[src/rtl/display_pkg.sv]
// Shared constants for the hex scan display: segment type, blank pattern and
// the active-low hex glyph table (bit 0 = segment a ... bit 6 = segment g).
package display_pkg;

    typedef logic [6:0] seg_t;

    localparam seg_t SEG_OFF = 7'h7F;

    localparam seg_t HEX_SEG [16] = '{
        7'h40, 7'h79, 7'h24, 7'h30, 7'h19, 7'h12, 7'h02, 7'h78,
        7'h00, 7'h10, 7'h08, 7'h03, 7'h46, 7'h21, 7'h06, 7'h0E
    };

endpackage

[src/rtl/hex_scan_display_if.sv]
// Bundle between the processor result bus and the scanned 7-segment display.
interface hex_scan_display_if
    import display_pkg::*;
#(
    parameter int unsigned DIGITS = 8
);

    logic [31:0]       data_i;
    logic              blank_lz_i;
    logic [DIGITS-1:0] an_o;
    seg_t              seg_o;
    logic              dp_o;
    logic              frame_o;

    modport master (
        output data_i, blank_lz_i,
        input  an_o, seg_o, dp_o, frame_o
    );

    modport slave (
        input  data_i, blank_lz_i,
        output an_o, seg_o, dp_o, frame_o
    );

endinterface

[src/rtl/hex_to_7seg.sv]
// Combinational nibble to active-low 7-segment glyph.
module hex_to_7seg
    import display_pkg::*;
(
    input  logic [3:0] nib,
    output seg_t       seg
);

    always_comb begin
        seg = HEX_SEG[nib];
    end

endmodule

[src/rtl/hex_scan_display.sv]
// Time-multiplexed common-anode hex display; the value is snapshotted once per
// frame so a digit scan never mixes two different input values.
module hex_scan_display
    import display_pkg::*;
#(
    parameter int unsigned CLK_DIV = 10000,
    parameter int unsigned DIGITS  = 8
) (
    input  logic               clk_i,
    input  logic               rst_i,
    hex_scan_display_if.slave  bus
);

    localparam int unsigned CW = $clog2(CLK_DIV);
    localparam int unsigned IW = (DIGITS > 1) ? $clog2(DIGITS) : 1;

    logic [CW-1:0]     cnt_q;
    logic [IW-1:0]     idx_q;
    logic [31:0]       snap_q;
    logic              frame_q;
    logic [DIGITS-1:0] an_q, an_d;
    seg_t              seg_q, seg_d;

    logic              tick;
    logic              last;
    logic [3:0]        nib;
    seg_t              nib_seg;
    logic              hi_zero;
    logic              blank;

    assign tick = (cnt_q == CW'(CLK_DIV - 1));
    assign last = (idx_q == IW'(DIGITS - 1));

    always_ff @(posedge clk_i or posedge rst_i) begin
        if (rst_i) begin
            cnt_q   <= '0;
            idx_q   <= '0;
            snap_q  <= '0;
            frame_q <= 1'b0;
            an_q    <= '1;
            seg_q   <= SEG_OFF;
        end else begin
            cnt_q   <= tick ? '0 : cnt_q + 1'b1;
            frame_q <= tick && last;
            an_q    <= an_d;
            seg_q   <= seg_d;
            if (tick) begin
                if (last) begin
                    idx_q  <= '0;
                    snap_q <= bus.data_i;
                end else begin
                    idx_q  <= idx_q + 1'b1;
                end
            end
        end
    end

    hex_to_7seg u_hex_to_7seg (
        .nib (nib),
        .seg (nib_seg)
    );

    // A digit is a leading zero only if it and every more significant digit are zero.
    always_comb begin
        nib     = snap_q[{idx_q, 2'b00} +: 4];
        hi_zero = 1'b1;
        for (int i = 0; i < int'(DIGITS); i++) begin
            if (i >= int'(idx_q) && snap_q[4*i +: 4] != 4'h0) begin
                hi_zero = 1'b0;
            end
        end
        blank = bus.blank_lz_i && (idx_q != '0) && hi_zero;
        an_d  = '1;
        seg_d = SEG_OFF;
        if (!blank) begin
            an_d[idx_q] = 1'b0;
            seg_d       = nib_seg;
        end
    end

    assign bus.an_o    = an_q;
    assign bus.seg_o   = seg_q;
    assign bus.dp_o    = 1'b1;
    assign bus.frame_o = frame_q;

endmodule

[src/flat_wrapper.sv]
// flat-port wrapper written by rule: the top's interface ports become plain ports
module hex_scan_display_flat import display_pkg::*;
#(
    parameter int unsigned CLK_DIV = 10000,
    parameter int unsigned DIGITS  = 8
)
  (clk_i, rst_i, bus_data_i, bus_blank_lz_i, bus_an_o, bus_seg_o, bus_dp_o, bus_frame_o);
  hex_scan_display_if #(.DIGITS(DIGITS)) bus_i ();
  input  logic clk_i;
  input  logic rst_i;
  input wire logic [$bits(bus_i.data_i)-1:0] bus_data_i;
  input wire logic [$bits(bus_i.blank_lz_i)-1:0] bus_blank_lz_i;
  output wire logic [$bits(bus_i.an_o)-1:0] bus_an_o;
  output wire logic [$bits(bus_i.seg_o)-1:0] bus_seg_o;
  output wire logic [$bits(bus_i.dp_o)-1:0] bus_dp_o;
  output wire logic [$bits(bus_i.frame_o)-1:0] bus_frame_o;
  assign bus_i.data_i = bus_data_i;
  assign bus_i.blank_lz_i = bus_blank_lz_i;
  assign bus_an_o = bus_i.an_o;
  assign bus_seg_o = bus_i.seg_o;
  assign bus_dp_o = bus_i.dp_o;
  assign bus_frame_o = bus_i.frame_o;
  hex_scan_display #(.CLK_DIV(CLK_DIV), .DIGITS(DIGITS)) u_core (.clk_i(clk_i), .rst_i(rst_i), .bus(bus_i));
endmodule
[config.mk]
export PLATFORM = ihp-sg13g2
export DESIGN_NAME = hex_scan_display_flat
export DESIGN_NICKNAME = d
export VERILOG_FILES = /design/src/rtl/display_pkg.sv /design/src/rtl/hex_scan_display_if.sv /design/src/rtl/hex_to_7seg.sv /design/src/rtl/hex_scan_display.sv /design/src/flat_wrapper.sv
export SDC_FILE = /design/constraint.sdc
export NUM_CORES = 1
export LEC_CHECK = 0
export ABC_AREA = 1
export BUFFER_PORTS_ARGS = -buffer_cell sg13g2_buf_2
export CORE_UTILIZATION = 56
export DETAILED_ROUTE_END_ITERATION = 7
export PLACE_DENSITY = 0.9
export SLEW_MARGIN = 15
export SYNTH_ARGS = -nofsm -noshare
export SYNTH_HDL_FRONTEND = slang
export SYNTH_HIERARCHICAL = 1
export SYNTH_SLANG_ARGS = --single-unit
[constraint.sdc]
create_clock -name clk_i -period 1.55 [get_ports clk_i]
set_input_delay 0.0775 -clock clk_i [delete_from_list [all_inputs] [get_ports clk_i]]
set_output_delay 0.0775 -clock clk_i [all_outputs]
set_load 0.02 [all_outputs]
[ihp-sg13g2_excerpts/config.mk]
# Some lines of ihp-sg13g2/config.mk
# The design's config.mk overrides what is set with ?=.
export DONT_USE_CELLS += \
sg13g2_lgcp_1 \
sg13g2_sighold \
sg13g2_slgcp_1 \
sg13g2_dfrbp_2
export MIN_ROUTING_LAYER    ?= Metal2
export MAX_ROUTING_LAYER    ?= Metal5
[ihp-sg13g2_excerpts/tech.lef]
# Some lines of ihp-sg13g2/lef/sg13g2_tech.lef
LAYER Metal1
  TYPE ROUTING ;
  DIRECTION HORIZONTAL ;
  PITCH 0.42 ;
  WIDTH 0.16 ;
END Metal1
LAYER Metal2
  TYPE ROUTING ;
  DIRECTION VERTICAL ;
  PITCH 0.48 ;
  WIDTH 0.20 ;
END Metal2
LAYER Metal3
  TYPE ROUTING ;
  DIRECTION HORIZONTAL ;
  PITCH 0.42 ;
  WIDTH 0.20 ;
END Metal3
LAYER Metal4
  TYPE ROUTING ;
  DIRECTION VERTICAL ;
  PITCH 0.48 ;
  WIDTH 0.20 ;
END Metal4
LAYER Metal5
  TYPE ROUTING ;
  DIRECTION HORIZONTAL ;
  PITCH 0.42 ;
  WIDTH 0.20 ;
END Metal5
# Some lines of ihp-sg13g2/lef/sg13g2_stdcell.lef
SITE CoreSite
  CLASS CORE ;
  SIZE 0.48 BY 3.78 ;
END CoreSite
[ihp-sg13g2_excerpts/setRC.tcl]
# Some lines of ihp-sg13g2/setRC.tcl
# Resistance in kohm and capacitance in pF, per um of wire. Final timing uses extracted values instead.
set_layer_rc -layer Metal2 -resistance 2.53519E-03 -capacitance 1.69121E-04
set_layer_rc -layer Metal3 -resistance 1.54329E-03 -capacitance 1.82832E-04
set_layer_rc -layer Metal4 -resistance 6.31424E-04 -capacitance 1.66454E-04
set_layer_rc -layer Metal5 -resistance 6.84051E-04 -capacitance 8.57431E-05
set_wire_rc -signal -resistance 2.07259E-03 -capacitance 1.73072E-04
set_wire_rc -clock -resistance 2.48603E-03 -capacitance 1.44812E-04
[ihp-sg13g2_excerpts/cells.lib]
/* An excerpt, not the whole library; the values are those that the flow read. Cells: for some kinds
   of gate, the type with the most total area after synthesis (run 1). Some cells of the worst setup
   path after layout (run 1) are included. Some of that path's arcs have their delay table, with
   only the index points near the path's slews and loads. Of an arc's conditions, only those that
   set its delay on the path are kept. Other cells, attributes and tables are omitted. */
/* ihp-sg13g2/lib/sg13g2_stdcell_typ_1p20V_25C.lib */
library (sg13g2_stdcell_typ_1p20V_25C) {
  delay_model : table_lookup;
  capacitive_load_unit (1,pf);
  leakage_power_unit : "1pW";
  time_unit : "1ns";
  voltage_unit : "1V";
  input_threshold_pct_fall : 50;
  input_threshold_pct_rise : 50;
  nom_temperature : 25;
  nom_voltage : 1.2;
  output_threshold_pct_fall : 50;
  output_threshold_pct_rise : 50;
  slew_lower_threshold_pct_fall : 20;
  slew_lower_threshold_pct_rise : 20;
  slew_upper_threshold_pct_fall : 80;
  slew_upper_threshold_pct_rise : 80;
  operating_conditions (sg13g2_stdcell_typ_1p20V_25C) {
    process : 1;
    temperature : 25;
    voltage : 1.2;
  }
  lu_table_template (TIMING_DELAY_7x7ds1) {
    variable_1 : input_net_transition;
    variable_2 : total_output_net_capacitance;
  }
  cell (sg13g2_a221oi_1) {
    area : 14.5152;
    pin (Y) {
      direction : "output";
      function : "!((A1*A2)+(B1*B2)+C1)";
      timing () {
        related_pin : "C1";
        timing_sense : negative_unate;
        timing_type : combinational;
        when : "(!A1 * !A2 * B1 * !B2)";
        cell_fall (TIMING_DELAY_7x7ds1) {
          index_1 ("0.0186, 0.0966");
          index_2 ("0.001, 0.0234");
          values ( \
            "0.0251661, 0.0766591", \
            "0.0502462, 0.123242" \
          );
        }
      }
    }
    pin (A1) {
      direction : "input";
      capacitance : 0.00296655;
    }
    pin (A2) {
      direction : "input";
      capacitance : 0.00300247;
    }
    pin (B1) {
      direction : "input";
      capacitance : 0.00292453;
    }
    pin (B2) {
      direction : "input";
      capacitance : 0.00302059;
    }
    pin (C1) {
      direction : "input";
      capacitance : 0.0028559;
    }
  }
  cell (sg13g2_buf_1) {
    area : 7.2576;
    pin (X) {
      direction : "output";
      function : "A";
      timing () {
        related_pin : "A";
        timing_sense : positive_unate;
        timing_type : combinational;
        cell_rise (TIMING_DELAY_7x7ds1) {
          index_1 ("0.174, 0.3294, 0.6408");
          index_2 ("0.001, 0.0234");
          values ( \
            "0.103788, 0.170779", \
            "0.132908, 0.202704", \
            "0.172056, 0.249008" \
          );
        }
      }
    }
    pin (A) {
      direction : "input";
      capacitance : 0.00226339;
    }
  }
  cell (sg13g2_dfrbpq_1) {
    area : 48.9888;
    cell_leakage_power : 510.516;
    pin (Q) {
      direction : "output";
      function : "IQ";
    }
    pin (CLK) {
      direction : "input";
      capacitance : 0.00276968;
    }
    pin (D) {
      direction : "input";
      capacitance : 0.00141962;
    }
    pin (RESET_B) {
      direction : "input";
      capacitance : 0.00508666;
    }
    ff (IQ,IQN) {
      clear : "RESET_B'";
      clocked_on : "CLK";
      next_state : "D";
    }
  }
  cell (sg13g2_dfrbpq_2) {
    area : 50.8032;
    pin (Q) {
      direction : "output";
      function : "IQ";
      timing () {
        related_pin : "CLK";
        timing_sense : non_unate;
        timing_type : rising_edge;
        cell_rise (TIMING_DELAY_7x7ds1) {
          index_1 ("0.0186, 0.0966");
          index_2 ("0.001, 0.0468");
          values ( \
            "0.167479, 0.239245", \
            "0.205028, 0.276785" \
          );
        }
      }
    }
    pin (CLK) {
      direction : "input";
      capacitance : 0.00277906;
    }
    pin (D) {
      direction : "input";
      capacitance : 0.00142328;
    }
    pin (RESET_B) {
      direction : "input";
      capacitance : 0.00513072;
    }
    ff (IQ,IQN) {
      clear : "RESET_B'";
      clocked_on : "CLK";
      next_state : "D";
    }
  }
  cell (sg13g2_inv_1) {
    area : 5.4432;
    cell_leakage_power : 63.0032;
    pin (Y) {
      direction : "output";
      function : "!(A)";
      timing () {
        related_pin : "A";
        timing_sense : negative_unate;
        timing_type : combinational;
        cell_fall (TIMING_DELAY_7x7ds1) {
          index_1 ("0.0186, 0.0966, 0.174");
          index_2 ("0.001, 0.0234");
          values ( \
            "0.0198838, 0.0721482", \
            "0.0396842, 0.11785", \
            "0.0504068, 0.151895" \
          );
        }
      }
    }
    pin (A) {
      direction : "input";
      capacitance : 0.00286745;
    }
  }
  cell (sg13g2_nand2_1) {
    area : 7.2576;
    cell_leakage_power : 81.2456;
    pin (Y) {
      direction : "output";
      function : "!(A*B)";
      timing () {
        related_pin : "A";
        timing_sense : negative_unate;
        timing_type : combinational;
        cell_rise (TIMING_DELAY_7x7ds1) {
          index_1 ("0.0186, 0.0966, 0.174");
          index_2 ("0.001, 0.0234");
          values ( \
            "0.022718, 0.0868603", \
            "0.0437056, 0.129513", \
            "0.0541793, 0.163308" \
          );
        }
      }
    }
    pin (A) {
      direction : "input";
      capacitance : 0.00288593;
    }
    pin (B) {
      direction : "input";
      capacitance : 0.00297812;
    }
  }
  cell (sg13g2_nor2b_1) {
    area : 9.072;
    pin (Y) {
      direction : "output";
      function : "!(A+!B_N)";
      timing () {
        related_pin : "A";
        timing_sense : negative_unate;
        timing_type : combinational;
        cell_rise (TIMING_DELAY_7x7ds1) {
          index_1 ("0.0186, 0.0966, 0.174");
          index_2 ("0.001, 0.0234");
          values ( \
            "0.035322, 0.168088", \
            "0.0582541, 0.20336", \
            "0.0706163, 0.236802" \
          );
        }
      }
    }
    pin (A) {
      direction : "input";
      capacitance : 0.00292348;
    }
    pin (B_N) {
      direction : "input";
      capacitance : 0.00226593;
    }
  }
  cell (sg13g2_o21ai_1) {
    area : 9.072;
    cell_leakage_power : 126.64;
    pin (Y) {
      direction : "output";
      function : "!((A1+A2)*B1)";
    }
    pin (A1) {
      direction : "input";
      capacitance : 0.00337155;
    }
    pin (A2) {
      direction : "input";
      capacitance : 0.0033406;
    }
    pin (B1) {
      direction : "input";
      capacitance : 0.00320963;
    }
  }
}
== Yosys cells after proc, flatten, opt, wreduce, memory -nomap -nowiden ==
Memories as Yosys holds them, arrays and structs flattened.
Cells that the tools add are included.

* Output and inout port bits: 17
* Input port bits: 35
* Logic and storage cells: 61
* Register bits: 65
* Bits in latches: 0
* Bits in writable memories: 0
* Memories kept: 1
* Memory bits (read-only): 112

* Add/subtract/negate cells: 2
* $lt $le $gt $ge: 10
* Div/mod/pow operators: 0
* Reduce and logical (&&, ||, !) cells: 21
* Mux-type cells: 16
* Bitwise gates (word level): 2
* Equal/unequal tests: 2
* Shift operators: 1
* $mul: 0

{| class="wikitable"
|+ Memory list
! memory !! words !! bits a word !! rd ports !! clocked after memory_dff !! wr ports !! line !! RTL
|-
| (no name shown) || 16 || 7 || 1 || 0 || 0 || hex_to_7seg.sv:10 || <nowiki>seg = HEX_SEG[nib];</nowiki>
|}

{| class="wikitable"
|+ Operators by type and width
! cell !! number
|-
| 4-bit nonzero test || 8
|-
| 32-bit by 6-bit variable part select with 4-bit output || 1
|-
| 7-bit 2-to-1 mux || 3
|-
| 14-bit by 1-bit adder with 14-bit output, second input constant || 1
|-
| 14-bit equality test, second input constant || 1
|-
| 14-bit 2-to-1 mux || 1
|-
| 1-bit logical AND || 11
|-
| 3-bit >= comparator, first input constant || 3
|-
| 1-bit 2-to-1 mux || 9
|-
| 8-bit 2-to-1 mux || 1
|-
| 8-bit inverter || 1
|-
| 1-bit by 3-bit >= comparator with 1-bit output, first input constant || 2
|-
| 2-bit by 3-bit >= comparator with 1-bit output, first input constant || 2
|-
| 5-bit >= comparator, second input constant || 1
|-
| 4-bit inverter with 5-bit output || 1
|-
| 3-bit by 4-bit less-than comparator with 1-bit output, second input constant || 1
|-
| 3-bit by 1-bit adder with 3-bit output, second input constant || 1
|-
| 1-bit demux with 3-bit select || 1
|-
| 3-bit equality test, second input constant || 1
|-
| 3-bit by 1-bit >= comparator with 1-bit output, second input constant || 1
|-
| 3-bit 2-to-1 mux || 1
|-
| 3-bit nonzero test || 1
|-
| 2-bit AND reduction || 1
|}

== Depth between registers and ports, before layout ==
Gate-level depths: netlist (run 1).

* Depth after elaboration: 12
* Gate-level depth with buffers: 13

== Hierarchy ==
Netlist (run 1), hierarchy kept.

{| class="wikitable"
|+ By module, submodules not included
! module !! times used !! sequential area each (µm²) !! area each (µm²) !! cells an instance
|-
| hex_scan_display || 1 || 3184.3 || 5379.3 || 325
|-
| hex_to_7seg || 1 || 0.0 || 313.9 || 36
|}

== Worst setup path before layout (run 1) ==
No wires, ideal clock.

* Path type: register -> register
* From: reg u_core.idx_q[0]
* To: reg u_core.seg_q[1] (netlist: u_core/bus.seg_o[1])
* Clock period less this slack: 1.379 ns
* Required time: 1.429 ns
* Slack: 0.171 ns
* Setup time: 0.121 ns
* Arrival: 1.258 ns
* Path buffers: 1
* Stages on the path, launching flop included: 13
* Cell sequence: dfrbpq_1 > buf_2 > inv_1 > nor2_1 > inv_1 > nor2b_1 > a221oi_1 > a22oi_1 > inv_2 > nand2_1 > nand3_1 > nor2b_1 > nor2_1

* Elaborated cells between the ends (all ways): 31
* Classes of those cells: 7 x order compare; 1 x shift; 11 x mux; 1 x bitwise; 10 x reduce/logical; 1 x memory

{| class="wikitable"
|+ RTL lines
! element !! line !! RTL
|-
| start, declared || hex_scan_display.sv:18 || <nowiki>logic [IW-1:0] idx_q;</nowiki>
|-
| start signal, assigned || hex_scan_display.sv:52 || <nowiki>idx_q <= idx_q + 1'b1;</nowiki>
|-
| 32-bit by 6-bit variable part select with 4-bit output || hex_scan_display.sv:65 || <nowiki>nib = snap_q[{idx_q, 2'b00} +: 4];</nowiki>
|-
| net u_core.nib[1] || hex_scan_display.sv:26 || <nowiki>logic [3:0] nib;</nowiki>
|-
| 4-bit inverter with 5-bit output (not written as such) || hex_to_7seg.sv:10 ||
|-
| memory read 16 x 7 bit || - ||
|-
| 7-bit 2-to-1 mux (not written as such) (2 in a row) || hex_to_7seg.sv:10 ||
|-
| net u_core.nib_seg[1] || hex_scan_display.sv:27 || <nowiki>seg_t nib_seg;</nowiki>
|-
| 7-bit 2-to-1 mux || hex_scan_display.sv:75 || <nowiki>if (!blank) begin</nowiki>
|-
| end signal, assigned || hex_scan_display.sv:46 || <nowiki>seg_q <= seg_d;</nowiki>
|-
| end, declared || hex_scan_display.sv:22 || <nowiki>seg_t seg_q, seg_d;</nowiki>
|}

The timed path passes the listed nets, and every way through them passes these cells. The select of a mux whose other input is x is not followed.
A chain may end at the register's enable or synchronous reset.

== Worst setup path after layout (run 1) ==
* From: reg u_core.idx_q[0]
* To: reg u_core.seg_q[6] (netlist: u_core/bus.seg_o[6])

The elaborated chain is that of the path after synthesis.

== Use of the excerpt's cells after synthesis (run 1) ==
{| class="wikitable"
|+ Cells by type
! cell !! number !! total area (µm²)
|-
| dfrbpq_1 || 65 || 3184.3
|-
| nand2_1 || 57 || 413.7
|-
| inv_1 || 70 || 381.0
|-
| o21ai_1 || 38 || 344.7
|-
| a221oi_1 || 7 || 101.6
|-
| nor2b_1 || 8 || 72.6
|-
| buf_1 || 2 || 14.5
|-
| types not in the excerpt (22) || 114 || 1180.8
|-
| total || 361 || 5693.2
|}

== Slew, load and delay along the final worst setup path (run 1) ==
With extracted wires. A load is pins plus wire; the timer also models wire resistance, so a delay can differ from the table's value at that load.

* Path type: register -> register
* Clock arrival at the launching flip-flop: 0.3348 ns

{| class="wikitable"
|+ Arcs
! cell !! timing arc !! transitions !! wire delay to the input (ns) !! input transition (ns) !! load (pF) !! cell delay (ns) !! arrival at the output (ns)
|-
| dfrbpq_2 || CLK->Q || rise->rise || 0.0000 || 0.0328 || 0.0390 || 0.2335 || 0.5683
|-
| inv_1 || A->Y || rise->fall || 0.0004 || 0.0891 || 0.0067 || 0.0569 || 0.6256
|-
| nor2_1 || B->Y || fall->rise || 0.0000 || 0.0386 || 0.0182 || 0.1456 || 0.7711
|-
| inv_1 || A->Y || rise->fall || 0.0001 || 0.1657 || 0.0151 || 0.1114 || 0.8827
|-
| nor2b_1 || A->Y || fall->rise || 0.0002 || 0.0840 || 0.0041 || 0.0746 || 0.9575
|-
| a221oi_1 || C1->Y || rise->fall || 0.0000 || 0.0633 || 0.0078 || 0.0590 || 1.0165
|-
| a22oi_1 || A2->Y || fall->rise || 0.0001 || 0.1036 || 0.0174 || 0.1923 || 1.2089
|-
| buf_1 || A->X || rise->rise || 0.0002 || 0.1808 || 0.0046 || 0.1159 || 1.3250
|-
| nand3_1 || C->Y || rise->fall || 0.0001 || 0.0345 || 0.0130 || 0.1354 || 1.4604
|-
| nand2_1 || A->Y || fall->rise || 0.0003 || 0.1453 || 0.0056 || 0.0707 || 1.5314
|-
| nand2_1 || A->Y || rise->fall || 0.0000 || 0.0546 || 0.0035 || 0.0523 || 1.5837
|-
| nand2_1 || A->Y || fall->rise || 0.0000 || 0.0382 || 0.0038 || 0.0366 || 1.6203
|-
| nor2_1 || A->Y || rise->fall || 0.0000 || 0.0326 || 0.0017 || 0.0316 || 1.6520
|}

* Arrival: 1.6520 ns
* Required time: 1.7678 ns
* Slack: 0.1158 ns

==> impl_results.md, run 1 <==
- Post-route core utilization: about three quarters
- Clk_skew: 3.04 ps
- Core area: between 0.009 and 0.01 sq mm
- Antenna Cells: 0
- Ys flop type: dfrbpq_1
- Xor/xnor share of the synthesized area: 1.78%
- Dominant cell type by area after synthesis: dfrbpq_1
- Failing checks: fanout limit
- DRC: 0
- Initial Util: ~58%
- Wire length on Metal3: approximately 4.5 mm
- Vias in the first global route: 2928
- Share of layout cells above drive strength 1: 18.7%
- Slew headroom: 91.0%
- Worst setup margin: 116 ps
- Row count: 26
- Complex-gate fraction of the synthesized area: 11.7%
- WHS: 103 ps
- Fin crit share: 92.5%
- WL final: 11.7 mm
- H-tree depth: 4
- DP HPWL: 7.64 mm
- Vias: about 3000
- Area occupied by multi-input gates: 0.00189 sq mm
- VDD IR max: roughly 5.1 mV
- Final slew viol count: 0
- Final nets: approximately 530
- Fill count: 402
- Fin crit period: about 1400 ps
- Hold Vio Cnt, Final: 0
- Synthesized cell area: 0.00569 sq mm
- DR iter-0 viols: 241
- P&R area growth vs syn: 28.2%
- Total GRT Usage: 9.25%
- Worst-path clk slew: about 30 ps
- Synth Net Count: around 400
- Largest family of logic cells by synthesized area: simple AND/OR/NAND/NOR gates
- Num CTS Buffers: 17
- Setup crit end kind: register
- Antenna violations before repair: 0
- Syn Area/Cell: 15.8 sq um
- Lkg Pwr: 226 nW
- Mux contribution to synthesized area: 0%
- CTS max path bufs: 2
- Wirelength per Cell: about 23 um
- Clock sinks: 65
- Port bufs: 50
- CTS root buffer: buf_4
- Router iterations before antenna repair: 4
- Horiz. Die Dim: 136 um
- Commonest cells in the netlist: inv_1 (70), dfrbpq_1 (65), nand2_1 (57)
- ANT nets after route: 0
- Post-Synthesis Cells: 361
- Metal4 wire len: 831 um
- Syn. warnings: 5
- Final Wtd Congestion: between 0.4 and 0.5
- Outcome: finished with violations
- Critical path type: reg -> reg
- Die ar.: 0.0184 sq mm
- Simple-gate area share of the yosys netlist: about 20%
- Synth top area share: 55.9%
- CP Data Arrival Time: 1650 ps
- Critical Path Start Type: register
- Sequential Area: 0.00319 sq mm
- Cell variety after synth: 29
- CTS tree: built
- Placed Cells: 432
- Fmax: 0.697 GHz
- IO Pins: 52
- Synthesized flop and latch total: 65
- Pre-CTS setup slack: -25.8 ps
- Via/cell ratio: 5.95
- Crit Path Max Fanout: 6
- Area after DPL: 0.00621 sq mm
- Clock Latency Late Sink: 340 ps
- Metal2 Routed Length: 6.28 mm
- Grt total ovfl: 0
- First-pass GRT wire length: 18.5 mm
- Top cells by area, synth: dfrbpq_1 (56%), nand2_1 (7.3%), inv_1 (6.7%), o21ai_1 (6.1%), nor2_1 (3.4%)
- Max-fanout violation count: 1
- Final setup fails: 0
- Largest net degree at the start of global routing: 17
- Max Cap Viol: 0
- Hold crit path type: in -> reg
- Power per cell area: 486 mW/mm^2
- Worst Path Required: 1770 ps
- Die height: approximately 140 um
- TAP cells: 0
- Max Used Layer: Metal5
- Post-route cell area: 0.00730 sq mm
- Sequential fraction of the synthesis area: 55.9%
- Worst-margin pin slew: 226 ps
- Non-Filler Instances: 504
- Most common cell in the netlist: inv_1
[final timing paths]
| kind | from | to | slack, ps | cells past startpoint |
|---|---|---|---|---|
| max reg2reg | u_core/idx_q[0] | u_core/bus.seg_o[6] | 120 | 12 |
| max | u_core/idx_q[0] | u_core/bus.seg_o[6] | 120 | 12 |
| min | bus_blank_lz_i | u_core/bus.an_o[7] | 100 | 5 |
| min reg2reg | u_core/cnt_q[7] | u_core/cnt_q[7] | 290 | 1 |
| min in group asynchronous | rst_i | u_core/cnt_q[11] | 190 | 3 |
| max in group asynchronous | rst_i | u_core/snap_q[28] | 1030 | 4 |
[where the power goes]
part           internal, mW  total [mW]  switching [mW]
clock network         0.807        1.31           0.502
logic                0.0729       0.120          0.0470
registers              2.12        2.12               0
[per-layer routing]
metal / track usage, % / vias up
Metal1: - / 1479
Metal2: 26.0 / 1354
Metal3: 12.3 / 164
Metal4: 0.435 / 4
Metal5: 0 / -
[critical path, stage by stage, from the launching register on]
cell and delay [ps]:
dfrbpq_2 230, inv_1 60, nor2_1 150, inv_1 110, nor2b_1 70, a221oi_1 60
a22oi_1 190, buf_1 120, nand3_1 140, nand2_1 70, nand2_1 50, nand2_1 40
nor2_1 30
[placed cells by master (no fill, tap or decap), types with 3 or more instances in the layout]
master	synthesis	layout
inv_1	70	84
dfrbpq_1	65	64
buf_2	2	56
nand2_1	57	56
o21ai_1	38	38
dlygate4sd3_1	0	32
buf_1	2	32
nor2_1	27	26
buf_8	5	17
nand3_1	13	13
a22oi_1	11	11
a21oi_1	8	8
nor2b_1	8	8
nor3_1	7	7
inv_2	6	7
a221oi_1	7	7
nor4_1	5	5
nand2_2	3	4
xnor2_1	4	4
buf_4	3	3
nor2_2	2	3
and2_1	3	3
nand4_1	3	3
xor2_1	3	3
[logic make-up (layout without fill, tap and decap cells)]
family / after synthesis / after routing
simple gates: 134 / 134
xor+xnor: 7 / 7
compound gates: 66 / 66
buf+inv: 88 / 231
other cells: 1 / 1
flops: 65 / 65
[metrics by stage]
| step | setup TNS [ps] | power, mW |
|---|---|---|
| after global routing | -17.4 | 3.66 |
| after CTS | 0 | 3.56 |
| after detailed placement | -41.8 | 2.20 |
| final | 0 | 3.55 |
| after global placement | 0 | 2.20 |
| after floorplan | 0 | 2.17 |
[area by class of cell]
class                      instances  area share [%]
multi-input combinational        207            25.9
clock buffer                      17            5.37
inverter                          76            5.84
sequential                        65            43.6
tie                                1          0.0994
timing repair buffer             123            18.0
clock inverter                    15            1.12
[state kept, by name (all words and copies together), names as in the netlist]
signal / flops
u_core/snap_q: 32
u_core/cnt_q: 14
u_core/bus.an_o: 8
u_core/bus.seg_o: 7
u_core/idx_q: 3
u_core/bus.frame_o: 1
[what timing repair did]
| action | 4_1_cts | 5_1_grt |
|---|---|---|
| gates resized for setup | 0 | 5 |
| setup buffers | 5 | 3 |
| endpoints found under the setup margin | 3 | 34 |
| pin swaps | 3 | 3 |
| hold endpoints to repair | 32 | 0 |
| hold buffers | 32 | 0 |
Note: power is estimated with default switching activity, not from simulation.
==> run 2, diff against run 1 <==
CORE_MARGIN = 25   (was unset)
HOLD_SLACK_MARGIN = 0.12   (was unset)
==> impl_results.md, run 2 (synthesis results as in run 1) <==
- Outcome: finished with violations
- CTS root buffer: buf_4
- Most common cell after layout, fill and taps aside: inv_1
- CP Buf/Inv Count: 4
- WL final: between 10 and 15 mm
- Levels on crit path: 12
- ANT nets after route: 0
- Horiz. Die Dim: 151 um
- Fin crit period: 1550 ps
- Largest net degree at the start of global routing: 17
- Top delay family on crit path: simple AND/OR/NAND/NOR gates
- Vias in the first global route: 2914
- CP Cell Sequence: inv_1 > nor2_2 > inv_1 > nor2b_1 > a221oi_1 > a22oi_1 > buf_2 > inv_2 > nand2_1 > nand3_1 > nor2b_1 > nor2_1
- DP HPWL: 8.30 mm
- TAP cells: 0
- Slew headroom: 89.7%
- Total GRT Usage: 7.50%
- Die ar.: roughly 0.023 sq mm
- Worst-path clk slew: ~30 ps
- Core area: 0.00986 sq mm
- CTS max path bufs: 2
- Row count: 26
- DR iter-0 viols: 280
- Antenna violations before repair: 0
- VDD IR max: 6.73 mV
- Hold crit path type: reg -> reg
- Sum Neg Setup Slack: 0 ps
- Crit Path Max Fanout: 6
- CTS tree: built
- Critical path type: reg -> reg
- Metal4 wire len: 1.11 mm
- Hold path depth: 1
- Setup crit end kind: register
- Power per cell area: 484 mW/mm^2
- Clock sinks: 65
- Initial Util: a little under 60%
- DRC: 0
- IO Pins: 52
- Via/cell ratio: 6.07
- Placed Cells: 431
- Share of layout cells above drive strength 1: 18.5%
- Top reg by flops: u_core/snap_q
- Num CTS Buffers: 17
- Fmax: 0.646 GHz
- Final Wtd Congestion: 0.496
- Hold Vio Cnt, Final: 0
- Highest-count cells in the layout ignoring fill and taps: inv_1 (85), dfrbpq_1 (65), buf_2 (56), nand2_1 (56), o21ai_1 (38)
- Die height: ~150 um
- Critical Path Start Type: register
- Non-Filler Instances: 503
- First-pass GRT wire length: 18.8 mm
- Max reg flops: 32
- Max Used Layer: Metal5
- CP Data Arrival Time: 1750 ps
- Failing checks: fanout limit
- Clk_skew: 5.23 ps
- Final nets: about 530
- Router iterations before antenna repair: 5
- Grt total ovfl: 0
- Largest stage delay, worst path: around 280 ps
- Wire length on Metal3: 4.91 mm
- Fin crit share: 99.8%
- Final setup fails: 0
- P&R area growth vs syn: 28.6%
- Lkg Pwr: 219 nW
- Max-fanout violation count: 1
- Max Cap Viol: 0
- Port bufs: 50
- Clock Latency Late Sink: 330 ps
- Wirelength per Cell: 24.4 um
- Slowest-stage cell, CP: dfrbpq_1
- Worst Path Required: 1760 ps
- R2r worst-path depth: 12
- H-tree depth: 4
- Worst-margin pin slew: 257 ps
- Metal2 Routed Length: 6.22 mm
- Final slew viol count: 0
- Fill count: 412
- Vias: 3052
- Antenna Cells: 0
## run 2: through the flow
step / power [mW] / hold WS, ps / setup slack (ps) / utilization [%] / area, sq um
floorplan: 2.17 / 187 / 127 / - / 5690
global placement: 2.20 / 251 / 133 / 62.9 / 6200
detailed placement: 2.20 / 253 / -79.1 / 62.9 / 6200
CTS: 3.55 / 282 / -16.2 / 73.9 / 7290
global route: 3.66 / 282 / -49.4 / 74.2 / 7320
finish: 3.54 / 282 / 2.91 / 74.2 / 7320
## run 2: cell type report
class | instances | area (sq um) | area share, %
sequential | 65 | 3180 | 43.5
clock inverter | 15 | 81.6 | 1.12
inverter | 76 | 425 | 5.80
tie | 1 | 7.26 | 0.0992
clock buffer | 17 | 392 | 5.35
multi-input combinational | 207 | 1890 | 25.9
timing repair buffer | 122 | 1340 | 18.2
## run 2: what timing repair did
action / in CTS / in global routing
hold buffers: 34 / 0
resized for setup: 0 / 4
hold endpoints to repair: 37 / 0
endpoints found under the setup margin: 5 / 12
cloned: 0 / 0
pin swaps: 3 / 2
setup buffers: 4 / 2
## run 2: path summary, 6_finish.rpt
kind / startpoint / endpoint / slack (ps)
worst max-delay path: u_core/idx_q[0] / u_core/bus.seg_o[1] / 3
max in group asynchronous: rst_i / u_core/snap_q[30] / 530
worst min-delay path: u_core/cnt_q[7] / u_core/cnt_q[7] / 280
worst min register to register: u_core/cnt_q[7] / u_core/cnt_q[7] / 280
worst max register to register: u_core/idx_q[0] / u_core/bus.seg_o[1] / 3
min in group asynchronous: rst_i / u_core/cnt_q[6] / 500
## run 2: worst reg2reg max path, delay by kind of cell (launching register included)
| kind | cells | stage delay, ps |
|---|---|---|
| AO/OA/AOI/OAI | 2 | 180 |
| AND/OR/NAND/NOR | 6 | 590 |
| buffers and inverters | 4 | 380 |
| flip-flops | 1 | 280 |
## run 2: power breakdown
part           internal [mW]  switching (mW)
combinational         0.0746          0.0474
sequential              2.12               0
clock                  0.806           0.499
total                   3.00           0.546
## run 2: per-layer routing
metal   GRT usage, %  up-vias
Metal1             -     1479
Metal2          20.4     1371
Metal3          10.6      196
Metal4         0.123        6
Metal5             0        -
==> run 3, diff against run 2 <==
MAX_ROUTING_LAYER = Metal4   (was unset)
REMOVE_ABC_BUFFERS = 1   (was unset)
SLEW_MARGIN = 5   (was 15)
==> impl_results.md, run 3 (synthesis results as in run 1) <==
- ANT nets after route: 0
- Failing checks: fanout limit
- Wirelength per Cell: 23.5 um
- Num CTS Buffers: 17
- Share of layout cells above drive strength 1: 18.6%
- Metal4 wire len: 940 um
- DRC: 0
- Clock Latency Late Sink: 340 ps
- Antenna violations before repair: 0
- CTS tree: built
- Lkg Pwr: 225 nW
- Setup crit end kind: register
- H-tree depth: 4
- Clk_skew: just over 8 ps
- Worst-margin pin slew: 219 ps
- Area occupied by multi-input gates: 0.00189 sq mm
- Fin crit share: 93.7%
- VDD IR max: 5.88 mV
- WL final: 11.9 mm
- CTS root buffer: buf_4
- DP HPWL: 8.31 mm
- Clock sinks: 65
- Highest-count cells in the layout ignoring fill and taps: inv_1 (84), dfrbpq_1 (65), buf_2 (58)
- Port bufs: 50
- CP Buf/Inv Count: 3
- Top delay family on crit path: buffers and inverters
- Area after DPL: 0.00621 sq mm
- Critical path type: reg -> reg
- IO Pins: 52
- Slew headroom: 91.3%
- Critical Path Start Type: register
- CP Data Arrival Time: approximately 1700 ps
- Max Cap Viol: 0
- Largest stage delay, worst path: between 200 and 300 ps
- Core area: just under 0.01 sq mm
- Vias in the first global route: 2869
- Slowest-stage cell, CP: dfrbpq_1
- Max-fanout violation count: 1
- Row count: 26
- Router iterations before antenna repair: 5
- Via/cell ratio: 5.87
- Initial Util: 57.7%
- Fmax: 0.689 GHz
- TAP cells: 0
- Wire length on Metal3: ~4.8 mm
- Final Power: roughly 3.5 mW
- Antenna Cells: 0
- DR iter-0 viols: 276
- Outcome: finished with violations
- Crit Path Max Fanout: 6
- Top reg by flops: u_core/snap_q
- Final nets: 528
- Horiz. Die Dim: 151 um
- Power per cell area: just under 500 mW/mm^2
- Fill count: about 400
- Post-route cell area: about 0.0073 sq mm
- Max reg flops: 32
- Final slew viol count: 0
- First-pass GRT wire length: about 19 mm
- Worst Path Required: 1770 ps
- Metal2 Routed Length: 6.16 mm
- Hold Vio Cnt, Final: 0
- Largest net degree at the start of global routing: 17
- Total GRT Usage: 10.4%
- Worst-path clk slew: 40 ps
- CP Cell Sequence: inv_1 > nor2_2 > buf_2 > a22oi_1 > a22oi_1 > buf_1 > nand3_1 > o21ai_1 > nor2_1
- Grt total ovfl: 0
- Vias: 2971
- Die ar.: 0.0227 sq mm
- Most common cell after layout, fill and taps aside: inv_1
- Sequential Area: around 0.0032 sq mm
- Final setup fails: 0
- Final Wtd Congestion: 0.596
- CTS max path bufs: 2
- Die height: 151 um
- Fin crit period: 1450 ps
- Hold crit path type: reg -> reg
- P&R area growth vs syn: 28.7%
- Cell with the most instances on the worst path: a22oi_1
run 3: cell types whose count changed in the layout (fill, tap and decap cells not counted), sizes merged:
cell	previous run	this run
buf	105	108
run 3: timing repair:
action                     CTS  global route
gates resized for setup      0             4
setup buffers                1             7
hold buffers                34             0
setup endpoints to repair    4            30
pin swaps                    1             3
hold endpoints to repair    36             0
run 3: layout make-up:
type / instances / share of cell area, %
clock buffer: 17 / 5.35
clock inverter: 15 / 1.11
inverter: 76 / 5.82
multi-input combinational: 207 / 25.8
sequential: 65 / 43.5
tie: 1 / 0.0991
timing repair buffer: 125 / 18.4
run 3: where the power goes:
group	total, mW	internal, mW	switching [mW]
clock network	1.31	0.807	0.498
registers	2.12	2.12	0
logic	0.121	0.0748	0.0460
total	3.54	3.00	0.544
run 3: path summary, 6_finish.rpt:
check                                 endpoint  depth (start not counted)  slack [ps]             from
setup reg to reg           u_core/bus.seg_o[2]                          9         100  u_core/idx_q[0]
hold / removal                 u_core/cnt_q[7]                          1         280  u_core/cnt_q[7]
setup / recovery           u_core/bus.seg_o[2]                          9         100  u_core/idx_q[0]
max in group asynchronous  u_core/bus.seg_o[5]                          5         580            rst_i
hold reg to reg                u_core/cnt_q[7]                          1         280  u_core/cnt_q[7]
min in group asynchronous     u_core/snap_q[9]                          3         470            rst_i
run 3: metal layers:
metal   global-route usage (%)  share of wire (%)  up-vias
Metal5                       -                  0        -
Metal4                    1.03                7.9        0
Metal3                    10.4                 40      145
Metal2                    19.8                 52     1344
Metal1                       -                  -     1482
run 3: stage by stage:
step | setup TNS [ps] | setup WS (ps) | instances | hold WS [ps] | utilization [%]
after floorplan | -12450 | -389 | 349 | 188 | -
after global placement | 0 | 171 | 432 | 252 | 63.0
after global routing | -31.6 | -13.0 | 506 | 258 | 74.3
after detailed placement | -6.14 | -6.14 | 432 | 253 | 63.0
after CTS | 0 | 11.0 | 499 | 273 | 73.6
final | 0 | 97.7 | 506 | 284 | 74.3
